## config.mk

```make
export PLATFORM = asap7
export DESIGN_NAME = collision_score
export DESIGN_NICKNAME = d
export VERILOG_FILES = /design/src/rtl/flappy_pkg.sv /design/src/rtl/bcd_counter4.sv /design/src/rtl/collision_score.sv
export SDC_FILE = /design/constraint.sdc
export NUM_CORES = 1
export LEC_CHECK = 0
export BUFFER_PORTS_ARGS = -buffer_cell BUFx3_ASAP7_75t_R
export CORE_MARGIN = 0.5
export CORE_UTILIZATION = 40
export CORNER = TC
export CTS_CLUSTER_DIAMETER = 30
export CTS_CLUSTER_SIZE = 12
export DETAILED_ROUTE_END_ITERATION = 8
export PLACE_DENSITY = 0.7
export SETUP_SLACK_MARGIN = 20.0
export SLEW_MARGIN = 5
export SYNTH_ARGS = -nofsm -noshare
export SYNTH_HDL_FRONTEND = slang
export SYNTH_SLANG_ARGS = --single-unit
```

## constraint.sdc

```tcl
# times in ps, capacitances in fF
create_clock -name clk -period 1200 [get_ports clk]
set_input_delay 120 -clock clk [delete_from_list [all_inputs] [get_ports clk]]
set_output_delay 120 -clock clk [all_outputs]
set_load 5 [all_outputs]
```

## src/rtl/flappy_pkg.sv

```systemverilog
// Shared game constants and types for the obstacle, collision/score and HUD blocks.
package flappy_pkg;

   localparam int T_W         = 29;
   localparam int S_Z         = 120;
   localparam int SCREEN_H    = 480;
   localparam int OBS_RESET_X = 670;

   typedef enum logic [1:0] {
      ST_IDLE = 2'd0,
      ST_PLAY = 2'd1,
      ST_HIT  = 2'd2,
      ST_OVER = 2'd3
   } game_state_t;

   typedef logic [3:0] bcd_digit_t;

endpackage

```

## src/rtl/bcd_counter4.sv

```systemverilog
// Four-digit ripple-carry BCD counter: adds 0..2 per cycle, synchronous clear, saturates at 9999.
module bcd_counter4
   import flappy_pkg::*;
(
   input  logic        clk,
   input  logic        reset_n,
   input  logic        clr,
   input  logic [1:0]  inc,
   output logic [15:0] o_value
);

   logic [15:0] r_val;
   logic [15:0] w_next;
   logic [4:0]  w_sum0;
   logic [4:1]  w_c;
   bcd_digit_t  w_dig;

   always_comb begin
      w_next = r_val;
      w_c    = '0;
      w_dig  = '0;
      w_sum0 = {1'b0, r_val[3:0]} + {3'b000, inc};
      if (w_sum0 > 5'd9) begin
         w_next[3:0] = w_sum0[3:0] - 4'd10;
         w_c[1]      = 1'b1;
      end else begin
         w_next[3:0] = w_sum0[3:0];
      end
      for (int k = 1; k < 4; k++) begin
         w_dig = r_val[4*k +: 4];
         if (w_c[k]) begin
            if (w_dig == 4'd9) begin
               w_next[4*k +: 4] = 4'd0;
               w_c[k+1]         = 1'b1;
            end else begin
               w_next[4*k +: 4] = w_dig + 4'd1;
            end
         end
      end
      // A carry out of the top digit means the true sum passed 9999.
      if (w_c[4]) w_next = 16'h9999;
   end

   always_ff @(posedge clk or negedge reset_n) begin
      if (!reset_n) begin
         r_val <= '0;
      end else if (clr) begin
         r_val <= '0;
      end else begin
         r_val <= w_next;
      end
   end

   assign o_value = r_val;

endmodule

```

## src/rtl/collision_score.sv

```systemverilog
// Per-frame player/obstacle/floor collision check, BCD scoring and game-state FSM.
// Optional best-score register enabled by defining HI_SCORE_EN.
module collision_score
   import flappy_pkg::*;
#(
   parameter int NUM_OBS    = 2,
   parameter int P_W        = 20,
   parameter int P_H        = 20,
   parameter int HIT_FRAMES = 60,
   parameter int FLOOR_Y    = 479
) (
   input  logic                   clk,
   input  logic                   reset_n,
   input  logic                   frame_tick,
   input  logic                   start,
   input  logic [9:0]             p_x,
   input  logic [9:0]             p_y,
   input  logic [10*NUM_OBS-1:0]  obs_x,
   input  logic [10*NUM_OBS-1:0]  obs_gap,
   output logic [1:0]             state,
   output logic                   freeze,
   output logic                   hit_pulse,
   output logic [15:0]            score_bcd,
   output logic [15:0]            hi_score_bcd
);

   localparam int TMR_W = (HIT_FRAMES > 1) ? $clog2(HIT_FRAMES) : 1;
   localparam logic [TMR_W-1:0] TMR_LAST = TMR_W'(HIT_FRAMES - 1);

   game_state_t           r_state;
   logic                  r_freeze;
   logic                  r_hit_pulse;
   logic [TMR_W-1:0]      r_timer;
   logic                  r_start_q;
   logic [10*NUM_OBS-1:0] r_prev_x;

   logic                  w_rise;
   logic [10:0]           w_px;
   logic [10:0]           w_py;
   logic [NUM_OBS-1:0]    w_h_ov;
   logic [NUM_OBS-1:0]    w_v_out;
   logic [NUM_OBS-1:0]    w_pass;
   logic                  w_hit_now;
   logic [7:0]            w_pass_cnt;
   logic [1:0]            w_inc;
   logic [1:0]            w_score_inc;
   logic                  w_score_clr;
   logic [15:0]           w_score;

   assign w_rise = start & ~r_start_q;
   assign w_px   = {1'b0, p_x};
   assign w_py   = {1'b0, p_y};

   // Everything is widened to 11 bits so the right-hand sums never wrap.
   for (genvar g = 0; g < NUM_OBS; g++) begin : g_obs
      logic [10:0] w_ox;
      logic [10:0] w_og;
      logic [10:0] w_prev;
      assign w_ox       = {1'b0, obs_x[10*g +: 10]};
      assign w_og       = {1'b0, obs_gap[10*g +: 10]};
      assign w_prev     = {1'b0, r_prev_x[10*g +: 10]};
      assign w_h_ov[g]  = (w_px <= w_ox) && (w_ox <= w_px + 11'(P_W + T_W - 2));
      assign w_v_out[g] = (w_py < w_og) || (w_py + 11'(P_H - 1) >= w_og + 11'(S_Z - 1));
      assign w_pass[g]  = (w_prev >= w_px) && (w_ox < w_px);
   end

   assign w_hit_now = (|(w_h_ov & w_v_out)) || (w_py + 11'(P_H - 1) >= 11'(FLOOR_Y));

   always_comb begin
      w_pass_cnt = '0;
      for (int i = 0; i < NUM_OBS; i++) begin
         w_pass_cnt = w_pass_cnt + {7'd0, w_pass[i]};
      end
      w_inc = (w_pass_cnt > 8'd2) ? 2'd2 : w_pass_cnt[1:0];
   end

   assign w_score_inc = ((r_state == ST_PLAY) && frame_tick && !w_hit_now) ? w_inc : 2'd0;
   assign w_score_clr = (r_state == ST_IDLE) && w_rise;

   bcd_counter4 u_score (
      .clk     (clk),
      .reset_n (reset_n),
      .clr     (w_score_clr),
      .inc     (w_score_inc),
      .o_value (w_score)
   );

   always_ff @(posedge clk or negedge reset_n) begin
      if (!reset_n) begin
         r_state     <= ST_IDLE;
         r_freeze    <= 1'b1;
         r_hit_pulse <= 1'b0;
         r_timer     <= '0;
         r_start_q   <= 1'b0;
         r_prev_x    <= '0;
      end else begin
         r_start_q   <= start;
         r_hit_pulse <= 1'b0;
         if (frame_tick) r_prev_x <= obs_x;
         case (r_state)
            ST_IDLE: begin
               if (w_rise) begin
                  r_state  <= ST_PLAY;
                  r_freeze <= 1'b0;
               end
            end
            ST_PLAY: begin
               if (frame_tick && w_hit_now) begin
                  r_state     <= ST_HIT;
                  r_freeze    <= 1'b1;
                  r_hit_pulse <= 1'b1;
                  r_timer     <= '0;
               end
            end
            ST_HIT: begin
               if (frame_tick) begin
                  if (r_timer == TMR_LAST) r_state <= ST_OVER;
                  else r_timer <= r_timer + TMR_W'(1);
               end
            end
            ST_OVER: begin
               if (w_rise) r_state <= ST_IDLE;
            end
            default: r_state <= ST_IDLE;
         endcase
      end
   end

`ifdef HI_SCORE_EN
   logic [15:0] r_hi;
   logic        w_over_entry;

   assign w_over_entry = (r_state == ST_HIT) && frame_tick && (r_timer == TMR_LAST);

   // Packed BCD orders the same as binary, so a plain compare picks the best score.
   always_ff @(posedge clk or negedge reset_n) begin
      if (!reset_n) begin
         r_hi <= '0;
      end else if (w_over_entry && (w_score > r_hi)) begin
         r_hi <= w_score;
      end
   end

   assign hi_score_bcd = r_hi;
`else
   assign hi_score_bcd = 16'h0000;
`endif

   assign state     = r_state;
   assign freeze    = r_freeze;
   assign hit_pulse = r_hit_pulse;
   assign score_bcd = w_score;

endmodule
```

Word-level counts from Yosys, hierarchy flattened
Index checks and enable logic that the tools add are counted.

storage, ports and cells
  flip-flop bits (word level) = 47
  output and inout bits = 36
  logic and storage cells = 107

cells by class
  add/subtract/negate cells = 11
  magnitude comparators = 15
  eq/ne operators = 13
  multiplexer cells = 33
  bitwise operators = 3
  reduce and logical (&&, ||, !) cells = 22

operators with widths
  cell                                                                 number
  less-than comparator 10 bit                                          4
  two-way mux 16 bit                                                   2
  two-way mux 4 bit                                                    7
  adder 10 x 7 -> 11 bit (second input constant)                       2
  greater-or-equal comparator 11 bit                                   2
  less-or-equal comparator 10 x 11 -> 1 bit                            2
  greater-or-equal comparator 10 bit                                   2
  less-or-equal comparator 10 bit                                      2
  two-way mux 6 bit                                                    3
  two-way mux 2 bit                                                    7
  adder 4 x 1 -> 4 bit (second input constant)                         3
  equality test 4 bit (second input constant)                          3
  case mux 6 bit (2 select lines)                                      1
  adder 10 x 5 -> 11 bit (second input constant)                       1
  adder 10 x 6 -> 11 bit (second input constant)                       1
  greater-or-equal comparator 11 x 9 -> 1 bit (second input constant)  1
  two-way mux 1 bit                                                    11
  inequality test 2 bit (second input constant)                        5
  nonzero test 3 bit                                                   3
  logical AND 1 bit                                                    8
  case mux 2 bit (4 select lines)                                      1
  adder 6 x 1 -> 6 bit (second input constant)                         1
  equality test 6 bit (second input constant)                          1
  adder 4 x 2 -> 5 bit                                                 1
  19 further kinds                                                     23

Depth between registers and ports, before layout
Gate-level depths: netlist of the first run.

  depth in word-level cells = 17
  gate-level depth with buffers = 24

Hierarchy
From an unflattened synthesis of the first run, not the netlist that was laid out.

unflattened totals
  cells, all modules = 711
  area, all modules = 85.220 um^2

modules (own cells, without submodules)
  module           instances  cells each  area each (um^2)  sequential area each (um^2)
  collision_score  1          603         70.348            11.751
  bcd_counter4     1          108         14.872            6.065

Worst setup path after synthesis of the first run
Ideal clock, no wire load.

  path type = input -> register
  start point = input port p_y[1]
  end point = register u_score.r_val[11], in the netlist u_score.o_value[11]
  library setup time = 22.4 ps
  arrival time = 903.5 ps
  setup slack = 274.1 ps
  stages = 24
  cells stage by stage = BUFx6f > OA211x2 > OA21x2 > BUFx6f > NAND2x1 > XNOR2x2 > AO22x1 > AO21x1 > OA211x2 > OR3x1 > AO32x2 > OR2x2 > OR5x2 > FAx1 > OA21x2 > AOI21x1 > OR2x2 > OR3x1 > OR2x2 > OR5x1 > BUFx2 > OA21x2 > OA22x2 > NOR2x1

between the ends
  word-level cells in the longest chain between the ends = 17
  elaborated cells between the ends (all ways) = 23

RTL lines
  item                                line                                          source
  start, declared                     collision_score.sv:17                         input logic [9:0] p_y,
  adder 10 x 5 -> 11 bit              collision_score.sv:63, collision_score.sv:67
  greater-or-equal comparator 11 bit  collision_score.sv:63                         assign w_v_out[g] = (w_py < w_og) || (w_py + 11'(P_H - 1) >= w_og + 11'(S_Z - 1));
  logical OR 1 bit                    collision_score.sv:63
  AND 2 bit                           collision_score.sv:67                         assign w_hit_now = (|(w_h_ov & w_v_out)) || (w_py + 11'(P_H - 1) >= 11'(FLOOR_Y));
  OR reduction 2 bit                  collision_score.sv:67
  logical OR 1 bit (*)                collision_score.sv:67
  zero test 1 bit (*)                 collision_score.sv:77                         assign w_score_inc = ((r_state == ST_PLAY) && frame_tick && !w_hit_now) ? w_inc : 2'd0;
  logical AND 1 bit (*)               collision_score.sv:77
  two-way mux 2 bit (*)               collision_score.sv:77
  adder 4 x 2 -> 5 bit (*)            bcd_counter4.sv:22                            w_sum0 = {1'b0, r_val[3:0]} + {3'b000, inc};
  > comparator 5 x 4 -> 1 bit (*)     bcd_counter4.sv:23                            if (w_sum0 > 5'd9) begin
  two-way mux 1 bit (*)               bcd_counter4.sv:23
  two-way mux 1 bit (*)               bcd_counter4.sv:31                            if (w_c[k]) begin
  two-way mux 1 bit (2 in a row)      bcd_counter4.sv:31
  two-way mux 16 bit                  bcd_counter4.sv:41                            if (w_c[4]) w_next = 16'h9999;
  two-way mux 16 bit                  bcd_counter4.sv:47                            end else if (clr) begin
  end signal, assigned                bcd_counter4.sv:50                            r_val <= w_next;
  end, declared                       bcd_counter4.sv:12                            logic [15:0] r_val;

Mark *: on every way between the ends. The rest lies on a longest branch, timed or not.
A chain may end at the register's enable or synchronous reset.

Worst setup path after layout of the first run
  start point = input port p_x[1]
  end point = register u_score.r_val[11], in the netlist u_score.o_value[11]

between the ends
  word-level cells in the longest chain between the ends = 17
  elaborated cells between the ends (all ways) = 31

RTL lines
  item                                       line                   source
  start, declared                            collision_score.sv:16  input logic [9:0] p_x,
  adder 10 x 6 -> 11 bit                     collision_score.sv:62  assign w_h_ov[g] = (w_px <= w_ox) && (w_ox <= w_px + 11'(P_W + T_W - 2));
  less-or-equal comparator 10 x 11 -> 1 bit  collision_score.sv:62
  logical AND 1 bit                          collision_score.sv:62
  AND 2 bit                                  collision_score.sv:67
  OR reduction 2 bit                         collision_score.sv:67
  logical OR 1 bit                           collision_score.sv:67
  zero test 1 bit                            collision_score.sv:77
  logical AND 1 bit                          collision_score.sv:77
  two-way mux 2 bit (*)                      collision_score.sv:77
  adder 4 x 2 -> 5 bit (*)                   bcd_counter4.sv:22
  > comparator 5 x 4 -> 1 bit (*)            bcd_counter4.sv:23
  two-way mux 1 bit (*)                      bcd_counter4.sv:23
  two-way mux 1 bit (*)                      bcd_counter4.sv:31
  two-way mux 1 bit (2 in a row)             bcd_counter4.sv:31
  two-way mux 16 bit                         bcd_counter4.sv:41
  two-way mux 16 bit                         bcd_counter4.sv:47

Marked as above.

==> results of run 1 <==
-- cell usage in the layout, fill, tap and decap left out, types with 3 or more instances in the layout --
cell / netlist / layout
TIEHIx1: 1 / 47
OA21x2: 19 / 19
XOR2x2: 9 / 9
OR4x1: 7 / 7
AND3x1: 28 / 28
AO22x1: 12 / 12
INVx1: 75 / 75
DFFASRHQNx1: 47 / 47
OA222x2: 5 / 5
XNOR2x2: 32 / 32
AO32x1: 7 / 7
OAI22x1: 3 / 3
MAJx2: 22 / 22
AND4x1: 6 / 6
NOR2x1: 40 / 40
XNOR2x1: 4 / 4
AND2x2: 22 / 22
OA211x2: 24 / 24
AOI21x1: 14 / 14
AO221x1: 11 / 11
OR2x2: 13 / 13
NAND2x1: 32 / 32
BUFx3: 2 / 83
TIELOx1: 1 / 16
OAI21x1: 14 / 14
OA31x2: 3 / 3
OR3x1: 36 / 36
AO222x2: 4 / 4
AO21x1: 60 / 60
OA22x2: 8 / 8
BUFx4: 0 / 5
-- layer usage --
| layer | wire length, microns | global-route usage, % |
|---|---|---|
| M6 | 0 | 0 |
| M7 | 0 | 0 |
| M3 | 666 | 15.2 |
| M2 | 627 | 21.8 |
| M5 | 40 | 1.58 |
| M4 | 134 | 1.93 |
-- worst max path at each step --
stage | startpoint | end | slack (ps) | depth (start not counted)
after global placement | p_x[1] | u_score.o_value[11] | 218 | 22
after floorplan | p_y[1] | u_score.o_value[11] | 274 | 24
after detailed placement | p_x[1] | u_score.o_value[11] | 209 | 22
final | p_x[1] | u_score.o_value[11] | 267 | 22
after CTS | p_x[1] | u_score.o_value[11] | 275 | 22
after global routing | p_x[0] | u_score.o_value[11] | 245 | 22
-- layout make-up --
class | instances | area, sq um | share of cell area, %
clock buffer | 6 | 0.685 | 0.800
sequential | 47 | 17.8 | 20.8
tap | 100 | 2.92 | 3.40
multi-input combinational | 455 | 50.7 | 59.2
inverter | 76 | 3.34 | 3.90
tie | 63 | 2.76 | 3.22
clock inverter | 2 | 0.190 | 0.221
timing repair buffer | 83 | 7.26 | 8.47
-- power by group through the flow --
| stage | combinational, uW | sequential, uW | clock, uW |
|---|---|---|---|
| finish | 94.3 | 55.3 | 27.7 |
| global route | 98.7 | 56.2 | 29.8 |
| CTS | 94.4 | 55.3 | 28.3 |
| detailed placement | 94.3 | 56.3 | 0 |
| global placement | 93.9 | 56.4 | 0 |
| floorplan | 75.3 | 55.1 | 0 |
-- per-stage QoR --
step / util, % / cells
finish: 46.5 / 832
global route: 46.5 / 832
CTS: 46.5 / 832
detailed placement: 46.0 / 824
global placement: 46.0 / 824
floorplan: - / 686
-- cells by family (layout without fill, tap and decap cells) --
group,count (synthesis),count (layout),synth area share [%]
AO/OA/AOI/OAI,194,194,30.3
XOR/XNOR,45,45,9.64
adder cells (fa/ha/maj),25,25,4.48
buffers and inverters,121,167,9.09
flip-flops,47,47,23.6
other,2,63,0.116
AND/OR/NAND/NOR,191,191,22.8
-- registers in the layout, indices dropped and copies added, names as in the netlist --
name             cells
r_prev_x            20
freeze               1
state                2
r_start_q            1
r_timer              6
u_score.o_value     16
hit_pulse            1
-- worst reg2reg max path, delay by kind of cell (launching register included) --
kind,cells,stage delay [ps]
AOI/OAI and AO/OA,9,273
and+or+nand+nor,7,253
DFF,1,71
xor gates and xnor gates,1,39
adders and majority gates,3,149
==> impl_metrics.json, run 1 <==
{
  "peakVddDrop_mv": 0.808,
  "syn_area_per_cell_sq_um": 0.121,
  "finalCritPeriodShare_pct": 77.8,
  "crit_chain": "BUFx3 -> OR4x1 -> AO22x2 -> AND2x4 -> XNOR2x1 -> XNOR2x1 -> OR4x1 -> OR3x1 -> AO31x2 -> AO32x2 -> OR2x2 -> OR5x2 -> FAx1 -> OA21x2 -> AOI21x1 -> OR2x2 -> OR3x1 -> OR2x2 -> OR5x1 -> OA21x2 -> OA22x2 -> NOR2x1",
  "yosysWarningCount": 1,
  "arrival_ps": 975,
  "dieArea_sq_um": 217,
  "antenna_cells": 0,
  "intPower_uw": 103,
  "clk_pin_slew_ps": 29,
  "synth_area_sq_um": 75.5,
  "grt_max_degree": 48,
  "nets": 796,
  "hold_ws_ps": 59.9,
  "hold_buffers": 0,
  "cts_sinks": 47,
  "p_clk_share_pct": 15.7,
  "syn_to_final_growth_pct": 13.5,
  "detail-route-antenna-nets": 0,
  "slew_viol_final": 0,
  "comb_power_share_pct": 53.2,
  "grt_first_pass_wirelength_microns": 2390,
  "r2r_end": "u_score.o_value[11]",
  "via_count": 5980,
  "max_cap_viol_count": 0,
  "insertion_delay_ps": 59,
  "cp_top_family": "simple AND/OR/NAND/NOR gates",
  "die_w_microns": 14.7,
  "cp_num_buf_inv": 1,
  "p_sw_share_pct": 42.1,
  "worstMarginPinSlew_ps": 146,
  "rsz0062_at_grt": "no",
  "r2r_slack_ps": 399,
  "first_global_vias": 5304,
  "routed_via_density": 7.19,
  "slowest_stage": "FAx1",
  "ys_types": 48,
  "dpl_cell_area_sq_um": 84.8,
  "r2r_cells": 20,
  "max_freq_mhz": 1070,
  "ctsHtreeMaxLevel": 2,
  "outcome": "completed",
  "clockBufferDepth": 2,
  "max_stage_delay_ps": 90,
  "core-area_sq_um": 184,
  "p_leak_uw": 0.0609,
  "worst_slack_ps": 267,
  "routed_wl_microns": 1470,
  "grt_usage_pct": 8.28,
  "r2r-start": "r_prev_x[11]",
  "cts_root_buf": "BUFx4",
  "fillers": 1036,
  "initial_core_util_pct": 40.9,
  "power.total_uw": 177,
  "hold_violations": 0,
  "routedWlPerCell_microns": 1.76,
  "setup_tns_ps": 0,
  "gp_congestion": 0.569,
  "min_from": "start",
  "worst_ep_required_time_ps": 1242,
  "yosysTopAreaCell": "DFFASRHQNx1",
  "synth_ff_type": "DFFASRHQNx1",
  "power.density_nw_per_um2": 2070,
  "seq_power_share_pct": 31.2,
  "start_kind": "primary input",
  "syn_inst": 625,
  "drc": 0,
  "dpl_worst_slack_ps": 209,
  "ys_seq_elements": 47,
  "ys_seq_area_share_pct": 23.6,
  "path_common_cell": "OR2x2",
  "setup_viol": 0,
  "cts_tree": "built",
  "worst-path-max-fanout": 14,
  "die_y_microns": 14.7,
  "hold_class": "primary input to register",
  "slew_headroom_pct": 54.2,
  "io_pins": 100,
  "synthTopCellsByArea": "DFFASRHQNx1 24%, AO21x1 7.0%, XNOR2x2 6.8%",
  "cp-end-kind": "register",
  "firstDrtPassIters": 5,
  "dp_hpwl_microns": 1160,
  "synthArstFlopShare_pct": 100,
  "io_buffers": 83,
  "cts_setup_buffers": 0,
  "cts_buffers": 5,
  "min_period_ps": 933,
  "whs_endpoint": "r_start_q",
  "holdPathStages": 1,
  "p_sw_uw": 74.7,
  "yosysMostFrequentCell": "INVx1",
  "synth_common_cells": "75 x INVx1, 60 x AO21x1, 47 x DFFASRHQNx1",
  "grt_remaining_overflow": 0,
  "finClkSkew_ps": 3.77,
  "drt_iter0_markers": 177,
  "worst-setup-path-type": "primary input to register",
  "fin_area_sq_um": 85.7,
  "cts_resized": 0,
  "synth_top_area_share_pct": 23.6,
  "drive_above_1_share_pct": 36.1,
  "rows": 50
}
No activity file was read; power rests on OpenSTA's default activity.
==> run 2: changes to the inputs <==
==> constraint.sdc (replaced) <==
# times in ps, capacitances in fF
create_clock -name clk -period 910 [get_ports clk]
set_input_delay 91 -clock clk [delete_from_list [all_inputs] [get_ports clk]]
set_output_delay 91 -clock clk [all_outputs]
set_load 5 [all_outputs]
==> impl_metrics.json, run 2 (synthesis results as in run 1) <==
{
  "routedWlPerCell_microns": 1.72,
  "worst-path-max-fanout": 8,
  "dpl_worst_slack_ps": 27.1,
  "nets": 802,
  "seq_power_share_pct": 31.7,
  "rows": 50,
  "io_buffers": 83,
  "cp-end-kind": "register",
  "hold_violations": 0,
  "insertion_delay_ps": 58,
  "die_y_microns": 14.7,
  "worst-setup-path-type": "primary input to register",
  "fillers": 1032,
  "cts_tree": "built",
  "firstDrtPassIters": 4,
  "grt_usage_pct": 8.20,
  "power.total_uw": 230,
  "drc": 0,
  "outcome": "completed",
  "mostFrequentLayoutCells": "89 x BUFx3, 75 x INVx1, 60 x AO21x1",
  "grt_remaining_overflow": 0,
  "arrival_ps": 865,
  "r2r_cells": 21,
  "cts_resized": 0,
  "max_freq_mhz": 1210,
  "multi_input_area_sq_um": 50.8,
  "io_pins": 100,
  "r2r_end": "u_score.o_value[0]",
  "finalCritPeriodShare_pct": 90.7,
  "detail-route-antenna-nets": 0,
  "finClkSkew_ps": 4.07,
  "comb_power_share_pct": 54.5,
  "via_count": 5954,
  "p_sw_uw": 97.1,
  "die_w_microns": 14.7,
  "power.density_nw_per_um2": 2670,
  "r2r-start": "r_prev_x[11]",
  "cp_num_buf_inv": 2,
  "slew_headroom_pct": 53.3,
  "post-route-util_pct": 46.7,
  "drt_iter0_markers": 128,
  "routed_wl_microns": 1440,
  "min_period_ps": 825,
  "p_clk_share_pct": 13.8,
  "mostFrequentLayoutCell": "BUFx3",
  "seq_area_sq_um": 17.8,
  "cts_buffers": 5,
  "crit_chain": "BUFx3 -> OR4x1 -> AO22x2 -> NAND2x1 -> AND3x1 -> OAI22x1 -> OR4x1 -> OR3x1 -> AO31x2 -> AO32x2 -> OR2x2 -> OR5x2 -> FAx1 -> BUFx3 -> OA21x2 -> AOI21x1 -> OR2x2 -> OR3x2 -> OR2x2 -> OR5x1 -> AND2x2 -> AOI211x1 -> AND3x1",
  "path_common_cell": "OR2x2",
  "placed_cells": 830,
  "rsz0062_at_grt": "no",
  "intPower_uw": 133,
  "core-area_sq_um": 184,
  "slowest_stage": "OR4x1",
  "cts_sinks": 47,
  "r2r_slack_ps": 174,
  "cts_root_buf": "BUFx4",
  "worst_ep_required_time_ps": 950,
  "antenna_cells": 0,
  "holdPathStages": 1,
  "largest_register_ffs": 20,
  "drive_above_1_share_pct": 36.7,
  "clockBufferDepth": 2,
  "slew_viol_final": 0,
  "dieArea_sq_um": 217,
  "min_from": "start",
  "first_global_vias": 5408,
  "layout.cells.non_filler": 838,
  "max_cap_viol_count": 0,
  "cts_setup_buffers": 0,
  "initial_core_util_pct": 40.9,
  "cp_top_family": "simple AND/OR/NAND/NOR gates",
  "hold_class": "primary input to register",
  "grt_first_pass_wirelength_microns": 2390,
  "setup_tns_ps": 0,
  "whs_endpoint": "r_start_q",
  "grt_max_degree": 48,
  "clk_pin_slew_ps": 27,
  "top_register": "r_prev_x",
  "gp_congestion": 0.568,
  "peakVddDrop_mv": 1.30,
  "setup_viol": 0,
  "syn_to_final_growth_pct": 14.0,
  "ctsHtreeMaxLevel": 2,
  "worst_slack_ps": 84.8,
  "routed_via_density": 7.11,
  "worstMarginPinSlew_ps": 149,
  "p_sw_share_pct": 42.2,
  "p_leak_uw": 0.0615,
  "start_kind": "primary input",
  "dp_hpwl_microns": 1170,
  "max_stage_delay_ps": 59,
  "hold_buffers": 0
}
-- run 2: cell count changes in the layout (fill, tap and decap cells not counted), sizes merged --
cell,previous run,this run
BUF,89,94
INV,78,79
-- run 2: routing by layer --
layer | vias to the layer above | GRT usage, % | wire length, microns
M7 | - | 0 | 0
M6 | 0 | 0 | 0
M5 | 0 | 1.46 | 38
M4 | 60 | 1.48 | 123
M3 | 312 | 16.0 | 682
M2 | 3228 | 21.0 | 597
M1 | 2354 | - | -
-- run 2: how the worst max path moves through the flow --
stage	from	slack (ps)	cells past startpoint	to
4_1_cts	p_x[3]	89	23	u_score.o_value[0]
2_1_floorplan	p_y[1]	24	24	u_score.o_value[11]
3_5_place_dp	p_x[3]	27	23	u_score.o_value[0]
3_3_place_gp	p_x[3]	35	23	u_score.o_value[0]
6_report	p_x[3]	85	23	u_score.o_value[0]
5_1_grt	p_x[3]	66	23	u_score.o_value[0]
-- run 2: final cells by class --
cell class                      instances  share of cell area, %
Timing Repair Buffer                   89                   9.04
Tap cell                              100                   3.39
Sequential cell                        47                   20.7
Clock inverter                          3                  0.271
Clock buffer                            5                  0.593
Multi-Input combinational cell        455                   58.9
Inverter                               76                   3.88
Tie cell                               63                   3.20
-- run 2: power groups by stage --
stage               combinational, uW  clock (uW)  sequential [uW]
floorplan                        99.3           0             72.7
global placement                  125           0             74.4
detailed placement                126           0             74.4
CTS                               126        32.8             73.0
global route                      131        34.5             74.0
finish                            125        31.7             73.0
-- run 2: through the flow --
step           instance area [sq um]  hold slack (ps)
2_1_floorplan                   78.2             62.2
3_3_place_gp                    85.4             66.6
3_5_place_dp                    85.4             67.2
4_1_cts                         86.1             31.5
5_1_grt                         86.1             29.8
6_report                        86.1             33.6
==> run 3: changes to the inputs <==
--- a/config.mk
+++ b/config.mk
@@ -12,6 +12,7 @@
 export CTS_CLUSTER_DIAMETER = 30
 export CTS_CLUSTER_SIZE = 12
 export DETAILED_ROUTE_END_ITERATION = 8
+export MAX_ROUTING_LAYER = M5
 export PLACE_DENSITY = 0.7
 export SETUP_SLACK_MARGIN = 20.0
 export SLEW_MARGIN = 5
==> impl_metrics.json, run 3 (synthesis results as in run 1) <==
{
  "outcome": "completed",
  "max_cap_viol_count": 0,
  "firstDrtPassIters": 3,
  "detail-route-antenna-nets": 0,
  "slew_viol_final": 0,
  "hold_violations": 0,
  "finClkSkew_ps": 5.12,
  "drt_iter0_markers": 186,
  "via_count": 5924,
  "mostFrequentLayoutCells": "89 x BUFx3, 75 x INVx1, 60 x AO21x1",
  "antenna_cells": 0,
  "rows": 50,
  "syn_to_final_growth_pct": 14.2,
  "ctsHtreeMaxLevel": 2,
  "r2r_slack_ps": 170,
  "cts_sinks": 47,
  "dp_hpwl_microns": 1170,
  "setup_tns_ps": 0,
  "insertion_delay_ps": 60,
  "holdPathStages": 1,
  "worstMarginPinSlew_ps": 147,
  "path_depth": 23,
  "io_buffers": 83,
  "setup_viol": 0,
  "cts_resized": 0,
  "routed_wl_microns": 1450,
  "routedWlPerCell_microns": 1.73,
  "die_y_microns": 14.7,
  "initial_core_util_pct": 40.9,
  "top_register": "r_prev_x",
  "clockBufferDepth": 2,
  "min_period_ps": 824,
  "cp_top_family": "simple AND/OR/NAND/NOR gates",
  "cts_buffers": 5,
  "cts_root_buf": "BUFx4",
  "drc": 0,
  "max_freq_mhz": 1210,
  "cts_setup_buffers": 0,
  "worst_ep_required_time_ps": 951,
  "largest_register_ffs": 20,
  "finalCritPeriodShare_pct": 90.5,
  "power.density_nw_per_um2": 2720,
  "mostFrequentLayoutCell": "BUFx3",
  "io_pins": 100,
  "slowest_stage": "OR4x1",
  "arrival_ps": 865,
  "grt_first_pass_wirelength_microns": 2370,
  "dpl_worst_slack_ps": 27.2,
  "p_leak_uw": 0.0618,
  "first_global_vias": 5334,
  "dieArea_sq_um": 217,
  "grt_usage_pct": 10.7,
  "cp-end-kind": "register",
  "worst-setup-path-type": "primary input to register",
  "die_w_microns": 14.7,
  "routed_via_density": 7.07,
  "grt_remaining_overflow": 0,
  "grt_max_degree": 48,
  "hold_buffers": 0,
  "rsz0062_at_grt": "no",
  "nets": 802,
  "core-area_sq_um": 184,
  "max_stage_delay_ps": 59,
  "hold_class": "primary input to register",
  "r2r-start": "r_prev_x[11]",
  "path_common_cell": "OR2x2",
  "startpoint": "p_x[3]",
  "crit_chain": "BUFx3 -> OR4x1 -> AO22x2 -> NAND2x1 -> AND3x1 -> OAI22x1 -> OR4x1 -> OR3x1 -> AO31x2 -> AO32x2 -> OR2x2 -> OR5x2 -> FAx1 -> BUFx3 -> OA21x2 -> AOI21x1 -> OR2x2 -> OR3x2 -> OR2x2 -> OR5x1 -> AND2x2 -> AOI211x1 -> AND3x1",
  "worst-path-max-fanout": 8,
  "peakVddDrop_mv": 1.14,
  "slew_headroom_pct": 54.1,
  "drive_above_1_share_pct": 36.7,
  "cts_tree": "built",
  "cp_num_buf_inv": 2,
  "worst_slack_ps": 86.2,
  "crit_end": "u_score.o_value[0]",
  "clk_pin_slew_ps": 30,
  "r2r_end": "u_score.o_value[0]",
  "r2r_cells": 21,
  "gp_congestion": 0.645,
  "start_kind": "primary input"
}
[run 3: routing by layer]
| layer | wire length (microns) | up-vias | GRT usage [%] |
|---|---|---|---|
| M1 | - | 2355 | - |
| M3 | 672 | 250 | 15.6 |
| M4 | 106 | 57 | 1.30 |
| M7 | 0 | - | - |
| M2 | 614 | 3262 | 21.1 |
| M5 | 52 | 0 | 2.20 |
| M6 | 0 | 0 | - |
[run 3: where the power goes]
part           switching, uW  internal (uW)
logic                   64.7           60.5
clock network           21.2           15.8
registers               12.1           60.8
[run 3: metrics by stage]
stage / hold slack (ps) / utilization, % / cell area (sq um) / power [uW] / std cells
floorplan: 62.2 / - / 78.2 / 172 / 686
global placement: 66.6 / 46.3 / 85.4 / 199 / 830
detailed placement: 67.1 / 46.3 / 85.4 / 200 / 830
CTS: 30.4 / 46.8 / 86.3 / 236 / 838
global route: 27.8 / 46.8 / 86.3 / 245 / 838
finish: 30.5 / 46.8 / 86.3 / 235 / 838
[run 3: layout make-up]
class                   instances  area [sq um]
well taps                     100          2.92
clock buffers                   6         0.714
tie cells                      63          2.76
inverters                      76          3.34
flip-flops and latches         47          17.8
fillers                       998          98.2
multi-input cells             455          50.8
repair buffers                 89          7.79
clock inverters                 2         0.175
[run 3: how the worst min path moves through the flow]
stage                     startpoint   endpoint  slack, ps
final                          start  r_start_q         31
after global routing           start  r_start_q         28
after CTS                      start  r_start_q         30
after detailed placement    state[1]   state[0]         67
after global placement      state[1]   state[0]         67
after floorplan             state[1]   state[0]         62
[run 3: worst reg2reg max path, stage by stage, from the launching register on]
cell and delay (ps):
DFFASRHQNx1 70, AO22x1 32, AO22x1 28, MAJx2 28, OA211x2 37, OA222x2 32, OA31x2 25, MAJx2 30
NOR2x1 12, XNOR2x2 28, OR3x1 24, FAx1 64, BUFx3 28, OA21x2 24, AOI21x1 18, OR2x2 33
OR3x2 46, OR2x2 36, OR5x1 58, AND2x2 29, AOI211x1 15, AND3x1 27
